<file path="src/rtl/pad_input_conditioner_if.sv">
// Bus between a pad bank and its conditioner: raw pad levels and controls in,
// debounced levels, edge pulses, sticky flags and interrupt out.
interface pad_input_conditioner_if #(
    parameter int WIDTH = 8,
    parameter int CNT_W = 8
);
    logic [WIDTH-1:0] pad_i;
    logic [CNT_W-1:0] debounce_len;
    logic [WIDTH-1:0] en_i;
    logic [WIDTH-1:0] rise_en_i;
    logic [WIDTH-1:0] fall_en_i;
    logic [WIDTH-1:0] flag_clr_i;
    logic [WIDTH-1:0] filt_o;
    logic [WIDTH-1:0] rise_o;
    logic [WIDTH-1:0] fall_o;
    logic [WIDTH-1:0] flag_o;
    logic             irq_o;

    modport master (
        output pad_i, debounce_len, en_i, rise_en_i, fall_en_i, flag_clr_i,
        input  filt_o, rise_o, fall_o, flag_o, irq_o
    );

    modport slave (
        input  pad_i, debounce_len, en_i, rise_en_i, fall_en_i, flag_clr_i,
        output filt_o, rise_o, fall_o, flag_o, irq_o
    );
endinterface

</file>
<file path="src/rtl/pad_input_conditioner.sv">
// Pad bank input conditioner: per-bit synchronizer and debounce filter with
// registered edge pulses, plus sticky edge flags and a combined interrupt.

module pad_input_conditioner_lane #(
    parameter int SYNC_STAGES = 2,
    parameter int CNT_W       = 8,
    parameter bit INIT_VAL    = 1'b0
) (
    input  logic             clk,
    input  logic             reset,
    input  logic             pad,
    input  logic             en,
    input  logic [CNT_W-1:0] neff_m1,
    output logic             filt,
    output logic             rise,
    output logic             fall
);
    logic [SYNC_STAGES-1:0] sync_q, sync_d;
    logic [CNT_W-1:0]       cnt_q, cnt_d;
    logic                   filt_q, filt_d;
    logic                   rise_q, rise_d;
    logic                   fall_q, fall_d;
    logic                   s;

    assign s = sync_q[SYNC_STAGES-1];

    always_comb begin
        sync_d = {sync_q[SYNC_STAGES-2:0], pad};
    end

    // Any sample agreeing with filt restarts the count; >= tolerates
    // debounce_len being lowered while a count is in progress.
    always_comb begin
        filt_d = filt_q;
        cnt_d  = cnt_q;
        rise_d = 1'b0;
        fall_d = 1'b0;
        if (!en || (s == filt_q)) begin
            cnt_d = '0;
        end else if (cnt_q >= neff_m1) begin
            filt_d = s;
            cnt_d  = '0;
            rise_d = s;
            fall_d = ~s;
        end else begin
            cnt_d = cnt_q + CNT_W'(1);
        end
    end

    always_ff @(posedge clk or posedge reset) begin
        if (reset) begin
            sync_q <= {SYNC_STAGES{INIT_VAL}};
            cnt_q  <= '0;
            filt_q <= INIT_VAL;
            rise_q <= 1'b0;
            fall_q <= 1'b0;
        end else begin
            sync_q <= sync_d;
            cnt_q  <= cnt_d;
            filt_q <= filt_d;
            rise_q <= rise_d;
            fall_q <= fall_d;
        end
    end

    assign filt = filt_q;
    assign rise = rise_q;
    assign fall = fall_q;
endmodule

module pad_input_conditioner #(
    parameter int WIDTH       = 8,
    parameter int SYNC_STAGES = 2,   // legal 2..4
    parameter int CNT_W       = 8,
    parameter bit INIT_VAL    = 1'b0
) (
    input  logic                    clk,
    input  logic                    reset,
    pad_input_conditioner_if.slave  bus
);
    logic [CNT_W-1:0] neff_m1;
    logic [WIDTH-1:0] filt, rise, fall;
    logic [WIDTH-1:0] flag_q, flag_d;
    logic             irq_q, irq_d;

    // A length of 0 behaves as 1, so the threshold is max(len,1)-1.
    always_comb begin
        neff_m1 = (bus.debounce_len == '0) ? '0 : bus.debounce_len - CNT_W'(1);
    end

    for (genvar i = 0; i < WIDTH; i++) begin : g_lane
        pad_input_conditioner_lane #(
            .SYNC_STAGES (SYNC_STAGES),
            .CNT_W       (CNT_W),
            .INIT_VAL    (INIT_VAL)
        ) u_lane (
            .clk     (clk),
            .reset   (reset),
            .pad     (bus.pad_i[i]),
            .en      (bus.en_i[i]),
            .neff_m1 (neff_m1),
            .filt    (filt[i]),
            .rise    (rise[i]),
            .fall    (fall[i])
        );
    end

    // Sets come from the registered pulses and win over a same-cycle clear.
    always_comb begin
        flag_d = (flag_q & ~bus.flag_clr_i)
               | (rise & bus.rise_en_i)
               | (fall & bus.fall_en_i);
        irq_d  = |flag_d;
    end

    always_ff @(posedge clk or posedge reset) begin
        if (reset) begin
            flag_q <= '0;
            irq_q  <= 1'b0;
        end else begin
            flag_q <= flag_d;
            irq_q  <= irq_d;
        end
    end

    assign bus.filt_o = filt;
    assign bus.rise_o = rise;
    assign bus.fall_o = fall;
    assign bus.flag_o = flag_q;
    assign bus.irq_o  = irq_q;
endmodule

</file>
<file path="src/flat_wrapper.sv">
// flat-port wrapper written by rule: the top's interface ports become plain ports
module pad_input_conditioner_flat 
#(
    parameter int WIDTH       = 8,
    parameter int SYNC_STAGES = 2,                
    parameter int CNT_W       = 8,
    parameter bit INIT_VAL    = 1'b0
)
  (clk, reset, bus_pad_i, bus_debounce_len, bus_en_i, bus_rise_en_i, bus_fall_en_i, bus_flag_clr_i, bus_filt_o, bus_rise_o, bus_fall_o, bus_flag_o, bus_irq_o);
  pad_input_conditioner_if #(.WIDTH(WIDTH), .CNT_W(CNT_W)) bus_i ();
  input  logic clk;
  input  logic reset;
  input wire logic [$bits(bus_i.pad_i)-1:0] bus_pad_i;
  input wire logic [$bits(bus_i.debounce_len)-1:0] bus_debounce_len;
  input wire logic [$bits(bus_i.en_i)-1:0] bus_en_i;
  input wire logic [$bits(bus_i.rise_en_i)-1:0] bus_rise_en_i;
  input wire logic [$bits(bus_i.fall_en_i)-1:0] bus_fall_en_i;
  input wire logic [$bits(bus_i.flag_clr_i)-1:0] bus_flag_clr_i;
  output wire logic [$bits(bus_i.filt_o)-1:0] bus_filt_o;
  output wire logic [$bits(bus_i.rise_o)-1:0] bus_rise_o;
  output wire logic [$bits(bus_i.fall_o)-1:0] bus_fall_o;
  output wire logic [$bits(bus_i.flag_o)-1:0] bus_flag_o;
  output wire logic [$bits(bus_i.irq_o)-1:0] bus_irq_o;
  assign bus_i.pad_i = bus_pad_i;
  assign bus_i.debounce_len = bus_debounce_len;
  assign bus_i.en_i = bus_en_i;
  assign bus_i.rise_en_i = bus_rise_en_i;
  assign bus_i.fall_en_i = bus_fall_en_i;
  assign bus_i.flag_clr_i = bus_flag_clr_i;
  assign bus_filt_o = bus_i.filt_o;
  assign bus_rise_o = bus_i.rise_o;
  assign bus_fall_o = bus_i.fall_o;
  assign bus_flag_o = bus_i.flag_o;
  assign bus_irq_o = bus_i.irq_o;
  pad_input_conditioner #(.WIDTH(WIDTH), .SYNC_STAGES(SYNC_STAGES), .CNT_W(CNT_W), .INIT_VAL(INIT_VAL)) u_core (.clk(clk), .reset(reset), .bus(bus_i));
endmodule
</file>
<file path="config.mk">
export PLATFORM = asap7
export DESIGN_NAME = pad_input_conditioner_flat
export DESIGN_NICKNAME = d
export VERILOG_FILES = /design/src/rtl/pad_input_conditioner_if.sv /design/src/rtl/pad_input_conditioner.sv /design/src/flat_wrapper.sv
export SDC_FILE = /design/constraint.sdc
export NUM_CORES = 1
export LEC_CHECK = 0
export BUFFER_PORTS_ARGS = -buffer_cell BUFx2_ASAP7_75t_R
export CORE_MARGIN = 1
export CORE_UTILIZATION = 60
export CORNER = BC
export DETAILED_ROUTE_END_ITERATION = 8
export HOLD_SLACK_MARGIN = 10.0
export PLACE_DENSITY = 0.92
export SLEW_MARGIN = 10
export SYNTH_ARGS = -nofsm -noshare
export SYNTH_HDL_FRONTEND = slang
export SYNTH_SLANG_ARGS = --single-unit
</file>
<file path="constraint.sdc">
# times in ps, capacitances in fF
create_clock -name clk -period 315 [get_ports clk]
set_clock_uncertainty 15 [all_clocks]
set_input_delay 63 -clock clk [delete_from_list [all_inputs] [get_ports clk]]
set_output_delay 63 -clock clk [all_outputs]
set_load 5 [all_outputs]
</file>
==> results.sh, run 1 <==
export IMPL_status="finished, final reports clean"
export IMPL_route_detailed_drc=0
export IMPL_worstSetupPathType="primary input to register"
export IMPL_yosysTopAreaCell="DFFASRHQNx1"
export IMPL_cts_buffers=17
export IMPL_path_max_fanout=23
export IMPL_final_cell_mix="BUFx2, DFFASRHQNx1, TIEHIx1"
export IMPL_die_height_um=15.9
export IMPL_cts_buffer_depth=2
export IMPL_max_slew_margin_pct=62.7
export IMPL_tns_ps=0
export IMPL_slew_viol_final=0
export IMPL_post_route_cells_drive_above_1_share_pct=40.6
export IMPL_hpwl_um=1790
export IMPL_num_antenna_cells=0
export IMPL_p_leak_nw=76.8
export IMPL_cap_violations=0
export IMPL_postCtsSetupBuffers=0
export IMPL_drt_total_wl_um=2740
export IMPL_grt_overflow=0
export IMPL_synthTopCellsByArea="DFFASRHQNx1, OR3x1, BUFx2, AND3x1, AND2x2"
export IMPL_clock_fmax_ghz=3.67
export IMPL_multi_input_area_um2=62.0
export IMPL_synthCells=849
export IMPL_period_share_pct=86.6
export IMPL_cts_hold_buf=41
export IMPL_cts_clk_slew_worst_paths_ps=11
export IMPL_start_kind="primary input"
export IMPL_ys_async_sr_fraction_pct=100
export IMPL_gp_congestion=0.601
export IMPL_vias_per_cell=7.79
export IMPL_yosys_cell_types_count=38
export IMPL_finalCriticalPeriod_ps=273
export IMPL_final_nets=1124
export IMPL_clk_latency_ps=63
export IMPL_rsz0062_at_grt="no"
export IMPL_utilization_pct=72.0
export IMPL_synth_area_um2=116
export IMPL_grt_max_degree=37
export IMPL_dr_pass1_iters=4
export IMPL_grt_first_pass_wirelength_um=4200
export IMPL_drt_iter0_markers=357
export IMPL_syn_area_per_cell_um2=0.136
export IMPL_portBuffers=82
export IMPL_power_density_nw_per_um2=9050
export IMPL_finalHoldWorstSlack_ps=11.9
export IMPL_worst_pin_slew_ps=119
export IMPL_netlist_area_leader_share_pct=37.0
export IMPL_die_area_um2=253
export IMPL_holdCritPathClass="primary input to register"
export IMPL_antenna_left=0
export IMPL_num_io_pins=83
export IMPL_cp_required_ps=343
export IMPL_layout_commonest_cell="BUFx2"
export IMPL_cts_tree="built"
export IMPL_yosys_most_used_dff="DFFASRHQNx1"
export IMPL_final_setup_viol_count=0
export IMPL_wl_per_cell_um=2.30
export IMPL_cts_sinks=113
export IMPL_yosysWarnings=1
export IMPL_hold_viol=0
export IMPL_rows=51
export IMPL_crit_path_end_kind="register"
export IMPL_core_area_um2=190
export IMPL_seq_area_um2=42.8
export IMPL_ys_seq_area_share_pct=37.0
export IMPL_grt_use_total_pct=13.1
export IMPL_start_util_pct=60.9
export IMPL_fill_cells=776
export IMPL_ctsResizeCount=0
export IMPL_ys_ff_latch=113
export IMPL_ir_worst_vdd_mv=3.89
export IMPL_grt_pass1_vias=8336
export IMPL_htreeDepth=4
export IMPL_cts_root_buf="BUFx4"
export IMPL_design_power_total_mw=1.24
export IMPL_syn_to_final_growth_pct=18.3
export IMPL_vias=9265
export IMPL_critPathArrivalTime_ps=301
export IMPL_dieWidth_um=15.9
==> state kept, by name, indices dropped and copies added, names as in the netlist <==
register                     flops
u_core.g_lane.u_lane.sync_q     16
u_core.bus.irq_o                 1
u_core.g_lane.u_lane.rise        8
u_core.g_lane.u_lane.filt        8
u_core.g_lane.u_lane.cnt_q      64
u_core.bus.flag_o                8
u_core.g_lane.u_lane.fall        8
==> Yosys cell counts (5+ instances only) <==
master and n:
AND2x2 53, AND3x1 58, AND3x2 8, AND3x4 5, AND4x1 9, AND5x1 13
AO211x2 16, AO21x1 24, AO221x1 7, AO222x2 12, AOI21x1 8, AOI22x1 8
BUFx2 73, BUFx3 10, DFFASRHQNx1 113, INVx1 99, MAJx2 8, NAND2x1 47
NOR2x1 9, NOR3x1 5, OA211x2 21, OA21x2 14, OA22x2 15, OAI21x1 21
OR2x2 26, OR3x1 64, OR4x1 23, OR5x1 18, XNOR2x2 20, XOR2x2 16
==> layout make-up <==
type,instances,area share (%)
tie cells,113,3.60
inverters,99,3.17
clock inverters,10,0.649
well taps,102,2.17
multi-input cells,550,45.2
clock buffers,22,3.07
repair buffers,180,10.9
flip-flops and latches,113,31.2
==> report_power, final <==
group          internal [mW]  leakage, nW  switching (mW)
combinational          0.111         60.4           0.124
sequential             0.343         11.8          0.0152
clock                  0.391         4.65           0.256
total                  0.845         76.8           0.395
==> worst max-delay path, stage by stage <==
cell and delay [ps]:
BUFx2 14, OR4x1 29, BUFx6f 19, BUFx3 23, NAND2x1 27, OA22x2 26
AO211x2 20, AO221x2 26, AND3x4 26, AND3x1 20
==> layer usage <==
layer / vias up / part of all wire (%) / wire length [um] / track usage [%]
M6: 0 / 0 / 0 / 0
M7: - / 0 / 0 / 0
M5: 0 / 1.9 / 53 / 2.75
M2: 5016 / 30 / 834 / 28.4
M4: 62 / 14 / 386 / 3.56
M3: 873 / 53 / 1460 / 29.0
M1: 3314 / - / - / -
==> path summary, 6_finish.rpt <==
check,cells after the start,to,start,slack (ps)
min reg2reg,1,u_core.g_lane[2].u_lane.sync_q[1],u_core.g_lane[2].u_lane.sync_q[0],13
max,10,u_core.g_lane[4].u_lane.cnt_q[4],bus_debounce_len[0],42
max reg2reg,6,u_core.g_lane[1].u_lane.cnt_q[1],u_core.g_lane[1].u_lane.cnt_q[6],46
min,3,u_core.g_lane[3].u_lane.fall,bus_en_i[3],12
max in group asynchronous,3,u_core.g_lane[2].u_lane.cnt_q[7],reset,195
min in group asynchronous,2,u_core.g_lane[5].u_lane.rise,reset,12
==> cells by family after synthesis <==
| group | after synthesis | synth area share (%) |
|---|---|---|
| and+or+nand+nor | 345 | 28.5 |
| buffers and inverters | 185 | 9.46 |
| AOI/OAI and AO/OA | 161 | 19.1 |
| DFF | 113 | 37.0 |
| xor gates and xnor gates | 36 | 4.98 |
| adders and majority gates | 8 | 0.906 |
| other | 1 | 0.0377 |
==> stage by stage <==
step | setup WS [ps] | area (um^2) | instances
6_report | 42.2 | 137 | 1189
5_1_grt | 42.4 | 137 | 1189
3_5_place_dp | -8.72 | 129 | 1116
4_1_cts | 50.8 | 137 | 1189
3_3_place_gp | -5.97 | 129 | 1116
2_1_floorplan | 12.1 | 121 | 961
(Power assumes the default switching activity.)
==> run 2, diff against run 1 <==
--- a/config.mk
+++ b/config.mk
@@ -7,12 +7,14 @@
 export LEC_CHECK = 0
 export BUFFER_PORTS_ARGS = -buffer_cell BUFx2_ASAP7_75t_R
 export CORE_MARGIN = 1
-export CORE_UTILIZATION = 60
+export CORE_UTILIZATION = 55
 export CORNER = BC
 export DETAILED_ROUTE_END_ITERATION = 8
 export HOLD_SLACK_MARGIN = 10.0
-export PLACE_DENSITY = 0.92
+export PLACE_DENSITY = 0.87
 export SLEW_MARGIN = 10
 export SYNTH_ARGS = -nofsm -noshare
 export SYNTH_HDL_FRONTEND = slang
+export SYNTH_HIERARCHICAL = 1
+export SYNTH_MINIMUM_KEEP_SIZE = 0
 export SYNTH_SLANG_ARGS = --single-unit
==> run 2 against run 1 <==
Clock power is 10% higher; hold slack lost 0.051 ps; global-route usage fell by 3.0 points; die area decreased by 8.5%; synthesized cell count shrank 29%; sequential power up 8.4%; sequential cell count stayed put.
==> results.sh, run 2 <==
export IMPL_ff2ff_path_depth=5
export IMPL_grt_max_degree=25
export IMPL_htreeDepth=4
export IMPL_period_share_pct=87.3
export IMPL_final_area_um2=121
export IMPL_grt_first_pass_wirelength_um=3070
export IMPL_postCtsSetupBuffers=0
export IMPL_final_cell_mix="BUFx2, DFFASRHQNx1, TIEHIx1"
export IMPL_yosysTopAreaCell="DFFASRHQNx1"
export IMPL_cp_required_ps=342
export IMPL_hold_viol=0
export IMPL_fill_cells=763
export IMPL_final_setup_viol_count=0
export IMPL_p_leak_nw=61.5
export IMPL_start_util_pct=56.2
export IMPL_finalHoldWorstSlack_ps=11.9
export IMPL_drt_total_wl_um=1860
export IMPL_die_area_um2=231
export IMPL_synthCells=602
export IMPL_place_area_um2=112
export IMPL_wl_per_cell_um=1.89
export IMPL_max_slew_margin_pct=73.4
export IMPL_cts_sinks=113
export IMPL_clock_fmax_ghz=3.64
export IMPL_cts_buffers=17
export IMPL_crit_path_end_kind="register"
export IMPL_yosysWarnings=41
export IMPL_min_from="u_core/g_lane[2].u_lane/sync_q[0]"
export IMPL_dieWidth_um=15.2
export IMPL_syn_to_final_growth_pct=26.2
export IMPL_post_place_ws_ps=-12.5
export IMPL_critPathArrivalTime_ps=302
export IMPL_num_io_pins=83
export IMPL_finalCriticalPeriod_ps=275
export IMPL_path_max_fanout=12
export IMPL_m2Wirelength_um=617
export IMPL_num_antenna_cells=0
export IMPL_rrSetupSlack_ps=106
export IMPL_cap_violations=0
export IMPL_rsz0062_at_grt="no"
export IMPL_synth_commonest_cells="DFFASRHQNx1, INVx1, OR2x2, AND2x2, AND3x2"
export IMPL_m4_length_um=174
export IMPL_worstSetupPathType="primary input to register"
export IMPL_ir_worst_vdd_mv=5.85
export IMPL_ys_async_sr_fraction_pct=100
export IMPL_hpwl_um=1380
export IMPL_route_detailed_drc=0
export IMPL_cts_clk_slew_worst_paths_ps=11
export IMPL_dr_pass1_iters=4
export IMPL_ctsResizeCount=0
export IMPL_final_nets=926
export IMPL_netlist_area_leader_share_pct=44.7
export IMPL_gp_congestion=0.590
export IMPL_synth_most_common_cell="DFFASRHQNx1"
export IMPL_ys_seq_area_share_pct=44.7
export IMPL_rows=48
export IMPL_regMostFlops="u_core/g_lane.u_lane/cnt_q"
export IMPL_final_cells=984
export IMPL_worst_r2r_startpoint="u_core/g_lane[5].u_lane/cnt_q[7]"
export IMPL_grt_use_total_pct=10.1
export IMPL_die_height_um=15.2
export IMPL_holdCritPathClass="register to register"
export IMPL_synth_area_um2=95.9
export IMPL_start_kind="primary input"
export IMPL_clk_latency_ps=62
export IMPL_cts_tree="built"
export IMPL_m3_length_um=1020
export IMPL_largest_registers="u_core/g_lane.u_lane/cnt_q: 64 flops, u_core/g_lane.u_lane/sync_q: 16 flops"
export IMPL_syn_area_per_cell_um2=0.159
export IMPL_grt_pass1_vias=6528
export IMPL_post_route_cells_drive_above_1_share_pct=44.9
export IMPL_grt_overflow=0
export IMPL_synthTopCellsByArea="DFFASRHQNx1, AOI211x1, XOR2x2, OR2x2, AND3x2"
export IMPL_worst_pin_slew_ps=85.1
export IMPL_cts_buffer_depth=2
export IMPL_layout_commonest_cell="BUFx2"
export IMPL_yosys_most_used_dff="DFFASRHQNx1"
export IMPL_power_density_nw_per_um2=11100
export IMPL_setup_slack_ps=39.9
export IMPL_drt_iter0_markers=136
export IMPL_slew_viol_final=0
export IMPL_vias=6738
export IMPL_placedCellCount=911
export IMPL_cts_root_buf="BUFx4"
export IMPL_vias_per_cell=6.85
export IMPL_antenna_left=0
export IMPL_crit_start="bus_debounce_len[2]"
export IMPL_largest_register_ffs=64
export IMPL_portBuffers=82
export IMPL_ys_ff_latch=113
export IMPL_core_area_um2=171
export IMPL_hold_depth=1
export IMPL_yosys_cell_types_count=31
export IMPL_status="finished, final reports clean"
run 2: cell types whose count changed in the layout (fill, tap and decap cells not counted), sizes merged, moves of 22 or more:
cell and change:
AND3 -31, AOI211 +24, BUF -23, INV -40
NAND2 -22, OR3 -38
run 2: worst paths after layout:
path / end
setup / recovery: u_core/g_lane[7].u_lane/rise
hold / removal: u_core/g_lane[2].u_lane/sync_q[1]
setup reg to reg: u_core/g_lane[5].u_lane/cnt_q[4]
hold reg to reg: u_core/g_lane[2].u_lane/sync_q[1]
max in group asynchronous: u_core/g_lane[0].u_lane/cnt_q[2]
min in group asynchronous: u_core/bus.flag_o[4]
run 2: cell type report:
class | instances | area (um^2) | share of cell area, %
Multi-Input combinational cell | 414 | 49.8 | 41.2
Sequential cell | 113 | 42.8 | 35.4
Timing Repair Buffer | 152 | 12.1 | 9.98
Clock buffer | 27 | 5.32 | 4.40
Tie cell | 113 | 4.94 | 4.08
Inverter | 65 | 2.84 | 2.35
Tap cell | 96 | 2.80 | 2.31
Clock inverter | 4 | 0.379 | 0.313
run 2: critical path: stages:
cell	delay (ps)
BUFx2	12
OR4x1	38
OR4x2	39
OA21x2	19
BUFx6f	18
AO22x1	22
AOI211x1	14
OA211x2	30
OR2x2	20
AND4x2	26
run 2: power by group:
part	leakage, nW	total (mW)	switching [mW]	internal (mW)
sequential	11.8	0.388	0.0276	0.360
clock	5.34	0.713	0.235	0.478
combinational	44.4	0.247	0.134	0.112
run 2: layer usage:
layer	GRT usage, %	share of wire [%]	vias up
M4	2.68	9.3	50
M7	0	0	-
M1	-	-	2502
M6	0	0	0
M5	2.84	2.8	0
M3	22.3	55	425
M2	21.4	33	3761
run 2: through the flow:
stage	TNS (ps)	power (mW)	utilization [%]
floorplan	-133	0.568	-
global placement	-387	0.622	65.7
detailed placement	-701	0.628	65.7
CTS	0	1.35	70.9
global route	0	1.38	70.9
finish	0	1.35	70.9
run 2: logic make-up (layout without fill, tap and decap cells):
| logic type | count (synthesis) | after routing | share of synthesized area, % |
|---|---|---|---|
| other | 9 | 113 | 0.410 |
| buffers and inverters | 66 | 248 | 3.12 |
| XOR/XNOR | 49 | 49 | 8.56 |
| AO/OA/AOI/OAI | 144 | 144 | 20.0 |
| AND/OR/NAND/NOR | 221 | 221 | 23.2 |
| flip-flops | 113 | 113 | 44.7 |
run 2: timing repair:
action / in CTS / in global routing
hold buffers: 42 / 0
endpoints found under the setup margin: 0 / 0
hold endpoints to repair: 40 / 0
